## src/rtl/hac_flop_pkg.sv

```systemverilog
// Shared defaults and helpers for the hac positive-edge flop pipeline.
package hac_flop_pkg;

  localparam int unsigned DEPTH_DEF   = 4;
  localparam int unsigned CNT_W_DEF   = 8;
  localparam logic        RST_VAL_DEF = 1'b0;

  // Increment v, holding at the all-ones value of a w-bit counter (w <= 32).
  function automatic logic [31:0] sat_inc(input logic [31:0] v,
                                          input int unsigned w);
    logic [31:0] max_v;
    max_v = (32'(1) << w) - 32'(1);
    if (w >= 32) begin
      max_v = '1;
    end
    return (v >= max_v) ? max_v : v + 32'(1);
  endfunction

endpackage : hac_flop_pkg

```

## src/rtl/hac_dff_cell.sv

```systemverilog
// Single positive-edge D flop with synchronous reset and hold enable.
module hac_dff_cell
  import hac_flop_pkg::*;
#(
  parameter logic RST_VAL = RST_VAL_DEF
) (
  input  logic clk,
  input  logic rst,
  input  logic en,
  input  logic d,
  output logic q
);

  // Reset wins over enable; with en low the stage holds its value.
  always_ff @(posedge clk) begin
    if (rst) begin
      q <= RST_VAL;
    end else if (en) begin
      q <= d;
    end
  end

endmodule : hac_dff_cell

```

## src/rtl/hac_pos_flop.sv

```systemverilog
// DEPTH-stage serial flop pipeline with per-stage taps and a saturating
// counter of z value changes.
module hac_pos_flop
  import hac_flop_pkg::*;
#(
  parameter int unsigned DEPTH   = DEPTH_DEF,
  parameter logic        RST_VAL = RST_VAL_DEF,
  parameter int unsigned CNT_W   = CNT_W_DEF,
  parameter string       NAME    = "F"
) (
  input  logic             clk,
  input  logic             rst,
  input  logic             en,
  input  logic             a,
  output logic             z,
  output logic [DEPTH-1:0] taps,
  output logic [CNT_W-1:0] z_toggles
);

  logic [DEPTH-1:0] stage_q;
  logic             z_nxt_c;
  logic [CNT_W-1:0] cnt_q;
  logic [CNT_W-1:0] cnt_d;

  // Reject degenerate parameterisations at elaboration, labelled by NAME.
  if (DEPTH < 1) begin : g_bad_depth
    $error("%s: DEPTH must be >= 1", NAME);
  end
  if ((CNT_W < 1) || (CNT_W > 32)) begin : g_bad_cnt_w
    $error("%s: CNT_W must be in 1..32", NAME);
  end

  // Stage chain; block label f keeps hierarchical names f[i].u_dff stable.
  for (genvar i = 0; i < DEPTH; i++) begin : f
    logic d_c;
    if (i == 0) begin : g_head
      assign d_c = a;
    end else begin : g_body
      assign d_c = stage_q[i-1];
    end
    hac_dff_cell #(
      .RST_VAL (RST_VAL)
    ) u_dff (
      .clk (clk),
      .rst (rst),
      .en  (en),
      .d   (d_c),
      .q   (stage_q[i])
    );
  end

  // Value the last stage will take at the coming edge when shifting.
  if (DEPTH == 1) begin : g_znxt_single
    assign z_nxt_c = a;
  end else begin : g_znxt_chain
    assign z_nxt_c = stage_q[DEPTH-2];
  end

  // Next count: bump (saturating) only when a shift changes z.
  always_comb begin
    cnt_d = cnt_q;
    if (en && (z_nxt_c != stage_q[DEPTH-1])) begin
      cnt_d = CNT_W'(sat_inc(32'(cnt_q), CNT_W));
    end
  end

  // Toggle counter register, cleared only by reset.
  always_ff @(posedge clk) begin
    if (rst) begin
      cnt_q <= '0;
    end else begin
      cnt_q <= cnt_d;
    end
  end

  assign z         = stage_q[DEPTH-1];
  assign taps      = stage_q;
  assign z_toggles = cnt_q;

endmodule : hac_pos_flop

```

## config.mk

```make
export PLATFORM = asap7
export DESIGN_NAME = hac_pos_flop
export DESIGN_NICKNAME = d
export VERILOG_FILES = /design/src/rtl/hac_flop_pkg.sv /design/src/rtl/hac_dff_cell.sv /design/src/rtl/hac_pos_flop.sv
export SDC_FILE = /design/constraint.sdc
export NUM_CORES = 1
export LEC_CHECK = 0
export ABC_AREA = 1
export BUFFER_PORTS_ARGS = -buffer_cell BUFx3_ASAP7_75t_R
export CORE_MARGIN = 3
export CORE_UTILIZATION = 52
export CORNER = BC
export DETAILED_ROUTE_END_ITERATION = 10
export MAX_ROUTING_LAYER = M5
export PLACE_DENSITY = 0.77
export SLEW_MARGIN = 20
export SYNTH_ARGS = -nofsm -noshare
export SYNTH_HDL_FRONTEND = slang
export SYNTH_HIERARCHICAL = 1
export SYNTH_MINIMUM_KEEP_SIZE = 0
export SYNTH_SLANG_ARGS = --single-unit
export TNS_END_PERCENT = 5
```

## constraint.sdc

```tcl
# times in ps, capacitances in fF
create_clock -name clk -period 190 [get_ports clk]
set_clock_uncertainty 15 [all_clocks]
set_input_delay 28.5 -clock clk [delete_from_list [all_inputs] [get_ports clk]]
set_output_delay 28.5 -clock clk [all_outputs]
set_load 2 [all_outputs]
```

==> impl_metrics.yaml, run 1 <==
status:
  status: "complete, no violations"
synthesis:
  yosysMostFrequentCell: "INVx1"
  synth.yosys.seq_area_share_pct: 30.0
  synth_top_area_share_pct: 30.0
  yosys-top-cells-area: "DFFHQNx1, NOR2x2, AOI21x1, NAND2x1, OAI21x1"
  synth_cell_types: 17
  synth_ff_type: "DFFHQNx1"
  yosys_register_bits: 12
  syn-instance-count: 98
  netlist_top_cells_count: "INVx1, DFFHQNx1, NAND2x1, NOR2x1, AOI21x1"
  ys_async_sr_fraction_pct: 0
  synth_area_per_cell_sq_um: 0.119
  ys_warn_count: 36
  post-synth-top-area-cell: "DFFHQNx1"
  syn-cell-area_sq_um: 11.6
  synth_nets: 102
finish:
  final.fill_count: 120
  post-route-util_pct: 69.9
  area_growth_pct: 21.8
  diodes: 0
  multi_input_area_sq_um: 6.65
  drive_above_1_share_pct: 37.1
  seq_area_sq_um: 3.50
  final_net_count: 121
setup_path:
  critPathMaxFanout: 5
  startpoint_type: "flip-flop"
  cpPeakStageDelay_ps: 53
  worstPathArrival_ps: 172
  path_delay_family: "simple AND/OR/NAND/NOR gates"
  path_cells: "NOR2x2 > NAND2x2 > NOR2x2 > NAND2x2 > NAND2x1 > AOI21x1"
  endpoint_kind: "flip-flop"
  crit_required_ps: 196
  cpMaxStageDelayCell: "DFFHQNx1"
  critical_path_buf_inv_count: 0
  ff2ff_setup_slack_ps: 24
  worstSetupPathType: "reg -> reg"
route:
  avgRoutedWirePerCell_um: 1.36
  drt.antenna.violating_nets: 0
  drt-initial-drc-count: 6
  wl_m3_um: 93
  wl_m4_um: 18
  vias_per_cell: 5.04
  first_pass_iters: 2
  wl_m2_um: 78
  wl_um: 201
  drc_errors: 0
  dr_total_vias: 746
grt:
  track_usage_pct: 3.00
  grt_max_degree: 13
  grt_pass1_wl_um: 334
  grt_pass1_vias: 734
  grt_remaining_overflow: 0
timing:
  slew_headroom_pct: 85.2
  min_period_ps: 166
  hold_viol: 0
  drv_slew: 0
  setup-violations-final: 0
  max_freq_mhz: 6010
  rsz0062_at_grt: "no"
  tightest_slew_ps: 47.5
  timing.final.crit_share_pct: 87.6
  tns_ps: 0
clock_tree:
  cts_sinks: 12
  cts_made_buffers: 3
  cts_resized: 0
  insertion_delay_ps: 31
  path_clk_slew_ps: 18
  tritoncts: "built"
  post-cts-setup-buffers: 0
  clockBufferDepth: 2
  cts_root_buffer: "BUFx2"
  ctsHoldBuffers: 2
  htreeDepth: 1
floorplanning:
  dieArea_sq_um: 115
  core_sq_um: 20.3
  start_util_pct: 57.4
  fp-row-count: 16
  io_pins: 17
  die-height_um: 10.7
  die_w_um: 10.7
pwr:
  vdd_drop_max_mv: 5.51
  cellPowerDensity_nw_per_um2: 14800
  p_leak_uw: 0.00853
hold_path:
  worst_hold_path_type: "in -> reg"
placement:
  hpwl_um: 163
  place_congestion: 0.503
  io_buffers: 16
run:
  maxCapViolCount: 0
cell usage in the layout (no fill, tap or decap), drive strengths merged:
| master | count |
|---|---|
| NOR2 | 18 |
| NAND2 | 13 |
| AOI21 | 9 |
| AND4 | 1 |
| BUF | 23 |
| DFFHQN | 12 |
| OA21 | 1 |
| AO21 | 2 |
| XOR2 | 3 |
| XNOR2 | 1 |
| NAND3 | 2 |
| INV | 23 |
| OAI21 | 8 |
worst register-to-register path, stage by stage, from the launching register on:
cell and delay [ps]:
DFFHQNx1 53, NOR2x2 21, NAND2x2 23, NOR2x2 16
NAND2x2 12, NAND2x1 9, AOI21x1 9
state kept, by name, summed over array words and instances, names as in the netlist:
signal,flops
z_toggles,8
f.u_dff/q,4
layer usage:
metal  up-vias  global-route usage, %  share of wire, %
M1         323                      -                 -
M2         384                   4.54                39
M3          28                   4.19                46
M4          11                   1.63               9.0
M5           0                  0.964               5.5
M6           0                      -                 0
M7           -                      -                 0
layout make-up:
cell class / count / share of cell area (%)
sequential: 12 / 24.7
multi-input combinational: 58 / 46.9
tap: 32 / 6.58
timing repair buffer: 19 / 11.5
inverter: 23 / 8.02
clock buffer: 4 / 2.36
report_power, final:
group	total, uW	internal (uW)	switching, uW	leakage [uW]
clock network	67.7	33.9	33.8	0.000217
registers	102	98.5	3.21	0.00196
logic	40.5	16.0	24.5	0.00635
total	210	148	61.5	0.00853
path summary, 6_finish.rpt:
check,startpoint,endpoint,cells after the start
hold reg to reg,z_toggles[7],z_toggles[7],1
setup / recovery,z_toggles[0],z_toggles[4],6
hold / removal,en,f[3].u_dff/q,3
setup reg to reg,z_toggles[0],z_toggles[4],6
through the flow:
step / hold WS (ps) / total power, uW / setup WS [ps] / cells / instance area, sq um
2_1_floorplan: 16.9 / 136 / 29.5 / 98 / 11.6
3_3_place_gp: 29.3 / 145 / 26.4 / 142 / 13.7
3_5_place_dp: 29.2 / 145 / 24.4 / 142 / 13.7
4_1_cts: 4.49 / 212 / 23.7 / 148 / 14.2
5_1_grt: 4.25 / 217 / 16.2 / 148 / 14.2
6_report: 5.81 / 210 / 23.6 / 148 / 14.2
cell families after synthesis:
family / Yosys count / synth area share, %
AO/OA/AOI/OAI: 20 / 19.4
XOR/XNOR: 4 / 5.63
buffers and inverters: 28 / 12.9
flip-flops: 12 / 30.0
AND/OR/NAND/NOR: 34 / 32.0
Power figures use the tool's default switching activity.
==> inputs of run 2 (changes only) <==
--- a/config.mk
+++ b/config.mk
@@ -7,12 +7,15 @@
 export LEC_CHECK = 0
 export ABC_AREA = 1
 export BUFFER_PORTS_ARGS = -buffer_cell BUFx3_ASAP7_75t_R
+export CELL_PAD_IN_SITES_DETAIL_PLACEMENT = 1
+export CELL_PAD_IN_SITES_GLOBAL_PLACEMENT = 1
 export CORE_MARGIN = 3
-export CORE_UTILIZATION = 52
+export CORE_UTILIZATION = 42
 export CORNER = BC
 export DETAILED_ROUTE_END_ITERATION = 10
 export MAX_ROUTING_LAYER = M5
-export PLACE_DENSITY = 0.77
+export PLACE_DENSITY_LB_ADDON = 0.1
+export SETUP_SLACK_MARGIN = 5.0
 export SLEW_MARGIN = 20
 export SYNTH_ARGS = -nofsm -noshare
 export SYNTH_HDL_FRONTEND = slang
==> impl_metrics.yaml, run 2 (synthesized netlist as in run 1, its figures left out) <==
route:
  drt-initial-drc-count: 13
  dr_total_vias: 742
  avgRoutedWirePerCell_um: 1.41
  vias_per_cell: 4.88
  first_pass_iters: 2
  wl_um: 215
  drt.antenna.violating_nets: 0
  drc_errors: 0
finish:
  largest_reg_flops: 8
  area_growth_pct: 22.8
  final_net_count: 121
  final_common_cell: "INVx1"
  diodes: 0
  drive_above_1_share_pct: 37.1
  final_cell_mix: "INVx1, BUFx3, DFFHQNx1"
setup_path:
  worst_r2r_path_depth: 5
  crit_required_ps: 196
  ff2ff_setup_slack_ps: 23
  worstPathArrival_ps: 173
  endpoint_kind: "flip-flop"
  worstSetupPathType: "reg -> reg"
  startpoint_type: "flip-flop"
  reg2reg_from: "z_toggles[0]"
  r2r_end: "z_toggles[6]"
  critPathMaxFanout: 5
timing:
  hold_viol: 0
  timing.final.crit_share_pct: 87.9
  tns_ps: 0
  setup-violations-final: 0
  slew_headroom_pct: 85.3
  rsz0062_at_grt: "no"
  drv_slew: 0
  max_freq_mhz: 5990
  min_period_ps: 167
  tightest_slew_ps: 47.0
hold_path:
  hold_depth: 3
  worst_hold_path_type: "in -> reg"
  min_from: "en"
  whs_endpoint: "f[0].u_dff/q"
clock_tree:
  ctsHoldBuffers: 2
  tritoncts: "built"
  cts_sinks: 12
  htreeDepth: 1
  post-cts-setup-buffers: 0
  cts_root_buffer: "BUFx2"
  cts_made_buffers: 3
  cts_resized: 0
  insertion_delay_ps: 31
  path_clk_slew_ps: 19
  clockBufferDepth: 2
grt:
  grt_max_degree: 13
  grt_pass1_wl_um: 346
  grt_pass1_vias: 757
  grt_remaining_overflow: 0
  track_usage_pct: 2.84
floorplanning:
  die-height_um: 11.3
  dieArea_sq_um: 127
  core_sq_um: 25.5
  die_w_um: 11.3
  start_util_pct: 45.8
  io_pins: 17
  fp-row-count: 18
placement:
  hpwl_um: 177
  place_congestion: 0.486
  io_buffers: 16
status:
  status: "complete, no violations"
pwr:
  vdd_drop_max_mv: 3.62
  total_power_uw: 212
  p_leak_uw: 0.00853
  cellPowerDensity_nw_per_um2: 14800
run:
  maxCapViolCount: 0
-- run 2: power breakdown --
part           total, uW  switching, uW  leakage, uW  internal [uW]
clock               70.2           36.3     0.000217           33.9
combinational       40.5           24.5      0.00635           16.0
sequential           102           3.17      0.00196           98.3
-- run 2: per-stage QoR --
stage               hold slack (ps)  setup WS, ps  util (%)  cell area, sq um  cells
floorplan                      16.9          29.5         -              11.6     98
global placement               28.9          25.8      54.3              13.8    146
detailed placement             28.7          23.8      54.3              13.8    146
CTS                            4.54          23.4      56.2              14.3    152
global route                   4.50          17.6      56.2              14.3    152
finish                         4.11          23.0      56.2              14.3    152
-- run 2: worst max-delay path by stage --
stage,cells after the start,to,startpoint
final,5,z_toggles[6],z_toggles[0]
after global routing,5,z_toggles[6],z_toggles[0]
after CTS,5,z_toggles[6],z_toggles[0]
after detailed placement,6,z_toggles[5],z_toggles[0]
after global placement,6,z_toggles[4],z_toggles[0]
after floorplan,6,z_toggles[5],z_toggles[0]
-- run 2: final cells by class --
| cell class | instances | area [sq um] |
|---|---|---|
| clock buffers | 4 | 0.335 |
| fillers | 203 | 11.2 |
| inverters | 23 | 1.14 |
| multi-input cells | 58 | 6.65 |
| flip-flops and latches | 12 | 3.50 |
| well taps | 36 | 1.05 |
| repair buffers | 19 | 1.63 |
-- run 2: routing by layer --
| layer | up-vias | wire [um] | track usage (%) |
|---|---|---|---|
| M1 | 323 | - | - |
| M2 | 381 | 92 | 4.61 |
| M3 | 26 | 89 | 3.58 |
| M4 | 12 | 19 | 1.60 |
| M5 | 0 | 13 | 1.03 |
| M6 | 0 | 0 | - |
| M7 | - | 0 | - |
-- run 2: critical path, stage by stage, from the launching register on --
cell and delay [ps]:
DFFHQNx1 53, NOR2x2 21, NAND2x2 23, NOR2x1 15, AO21x1 20, AOI21x1 9
==> inputs of run 3 (changes only) <==
--- a/config.mk
+++ b/config.mk
@@ -14,7 +14,7 @@
 export CORNER = BC
 export DETAILED_ROUTE_END_ITERATION = 10
 export MAX_ROUTING_LAYER = M5
-export PLACE_DENSITY_LB_ADDON = 0.1
+export PLACE_DENSITY = 0.85
 export SETUP_SLACK_MARGIN = 5.0
 export SLEW_MARGIN = 20
 export SYNTH_ARGS = -nofsm -noshare
==> impl_metrics.yaml, run 3 (synthesized netlist as in run 1, its figures left out) <==
timing:
  timing.final.crit_share_pct: 88.7
  max_freq_mhz: 5930
  drv_slew: 0
  slew_headroom_pct: 84.6
  min_period_ps: 169
  setup-violations-final: 0
  holdWs_ps: 4.55
  tns_ps: 0
  tightest_slew_ps: 49.2
  rsz0062_at_grt: "no"
  hold_viol: 0
route:
  drt-initial-drc-count: 0
  dr_total_vias: 797
  wl_m3_um: 105
  wl_um: 232
  first_pass_iters: 1
  avgRoutedWirePerCell_um: 1.53
  drc_errors: 0
  wl_m2_um: 88
  wl_m4_um: 26
  vias_per_cell: 5.24
  drt.antenna.violating_nets: 0
finish:
  final.fill_count: 201
  final_cell_mix: "INVx1, BUFx3, DFFHQNx1"
  final_net_count: 121
  area_growth_pct: 22.8
  diodes: 0
  final_common_cell: "INVx1"
  multi_input_area_sq_um: 6.65
  largest_reg_flops: 8
  drive_above_1_share_pct: 37.1
  seq_area_sq_um: 3.50
setup_path:
  cpPeakStageDelay_ps: 53
  critical_path_buf_inv_count: 0
  ff2ff_setup_slack_ps: 21
  startpoint_type: "flip-flop"
  crit_start: "z_toggles[0]"
  r2r_end: "z_toggles[5]"
  worstSetupPathType: "reg -> reg"
  critPathMaxFanout: 5
  crit_required_ps: 196
  path_delay_family: "simple AND/OR/NAND/NOR gates"
  cpMaxStageDelayCell: "DFFHQNx1"
  crit_path_end: "z_toggles[5]"
  worst_r2r_path_depth: 6
  path_depth: 6
  path_cells: "NOR2x2 > NAND2x2 > NOR2x2 > NAND2x2 > NAND2x1 > AOI21x1"
  worstPathArrival_ps: 175
  reg2reg_from: "z_toggles[0]"
  endpoint_kind: "flip-flop"
grt:
  grt_pass1_vias: 782
  grt_remaining_overflow: 0
  grt_pass1_wl_um: 377
  grt_max_degree: 13
  track_usage_pct: 3.08
pwr:
  total_power_uw: 212
  vdd_drop_max_mv: 6.62
  p_leak_uw: 0.00853
  cellPowerDensity_nw_per_um2: 14800
placement:
  io_buffers: 16
  place_congestion: 0.477
  hpwl_um: 186
floorplanning:
  core_sq_um: 25.5
  dieArea_sq_um: 127
  io_pins: 17
  start_util_pct: 45.8
  die_w_um: 11.3
  fp-row-count: 18
  die-height_um: 11.3
hold_path:
  worst_hold_path_type: "in -> reg"
clock_tree:
  insertion_delay_ps: 31
  htreeDepth: 1
  cts_made_buffers: 3
  post-cts-setup-buffers: 0
  ctsHoldBuffers: 2
  tritoncts: "built"
  cts_sinks: 12
  cts_root_buffer: "BUFx2"
  path_clk_slew_ps: 19
  clockBufferDepth: 2
  cts_resized: 0
run:
  maxCapViolCount: 0
status:
  status: "complete, no violations"
[run 3: cell counts in the layout (fill, tap and decap cells not counted)]
No cell type changed its count.
[run 3: worst register-to-register path, delay by kind of cell, from the launching register on]
| family | cells | stage delay (ps) |
|---|---|---|
| and+or+nand+nor | 5 | 82 |
| DFF | 1 | 53 |
| AOI/OAI and AO/OA | 1 | 9 |
[run 3: cell type report]
class                      count  area share (%)
tap                           36            7.34
clock buffer                   4            2.34
sequential                    12            24.5
multi-input combinational     58            46.5
timing repair buffer          19            11.4
inverter                      23            7.95
[run 3: power by group]
part           leakage (uW)  switching, uW  total [uW]  internal [uW]
registers           0.00196           3.19         102           98.4
logic               0.00635           24.9        40.9           16.0
clock network      0.000217           35.5        69.4           33.9
total               0.00853           63.5         212            148
[run 3: per-layer routing]
metal | GRT usage (%) | vias to the layer above | part of all wire (%)
M7 | - | - | 0
M6 | - | 0 | 0
M5 | 0.869 | 0 | 5.2
M4 | 1.88 | 15 | 11
M3 | 4.30 | 32 | 45
M2 | 4.58 | 427 | 38
M1 | - | 323 | -
[run 3: worst min path at each step]
stage | slack (ps) | depth (start not counted) | start | to
4_1_cts | 4 | 3 | en | f[0].u_dff/q
2_1_floorplan | 17 | 2 | en | f[0].u_dff/q
3_3_place_gp | 28 | 1 | z_toggles[7] | z_toggles[7]
5_1_grt | 4 | 3 | en | f[2].u_dff/q
3_5_place_dp | 28 | 1 | z_toggles[7] | z_toggles[7]
6_report | 5 | 3 | en | f[0].u_dff/q
[run 3: metrics by stage]
step / worst slack (ps) / std cells / area [sq um] / util (%)
floorplan: 29.5 / 98 / 11.6 / -
detailed placement: 23.9 / 146 / 13.8 / 54.3
global placement: 26.2 / 146 / 13.8 / 54.3
CTS: 22.7 / 152 / 14.3 / 56.2
finish: 21.5 / 152 / 14.3 / 56.2
global route: 16.0 / 152 / 14.3 / 56.2
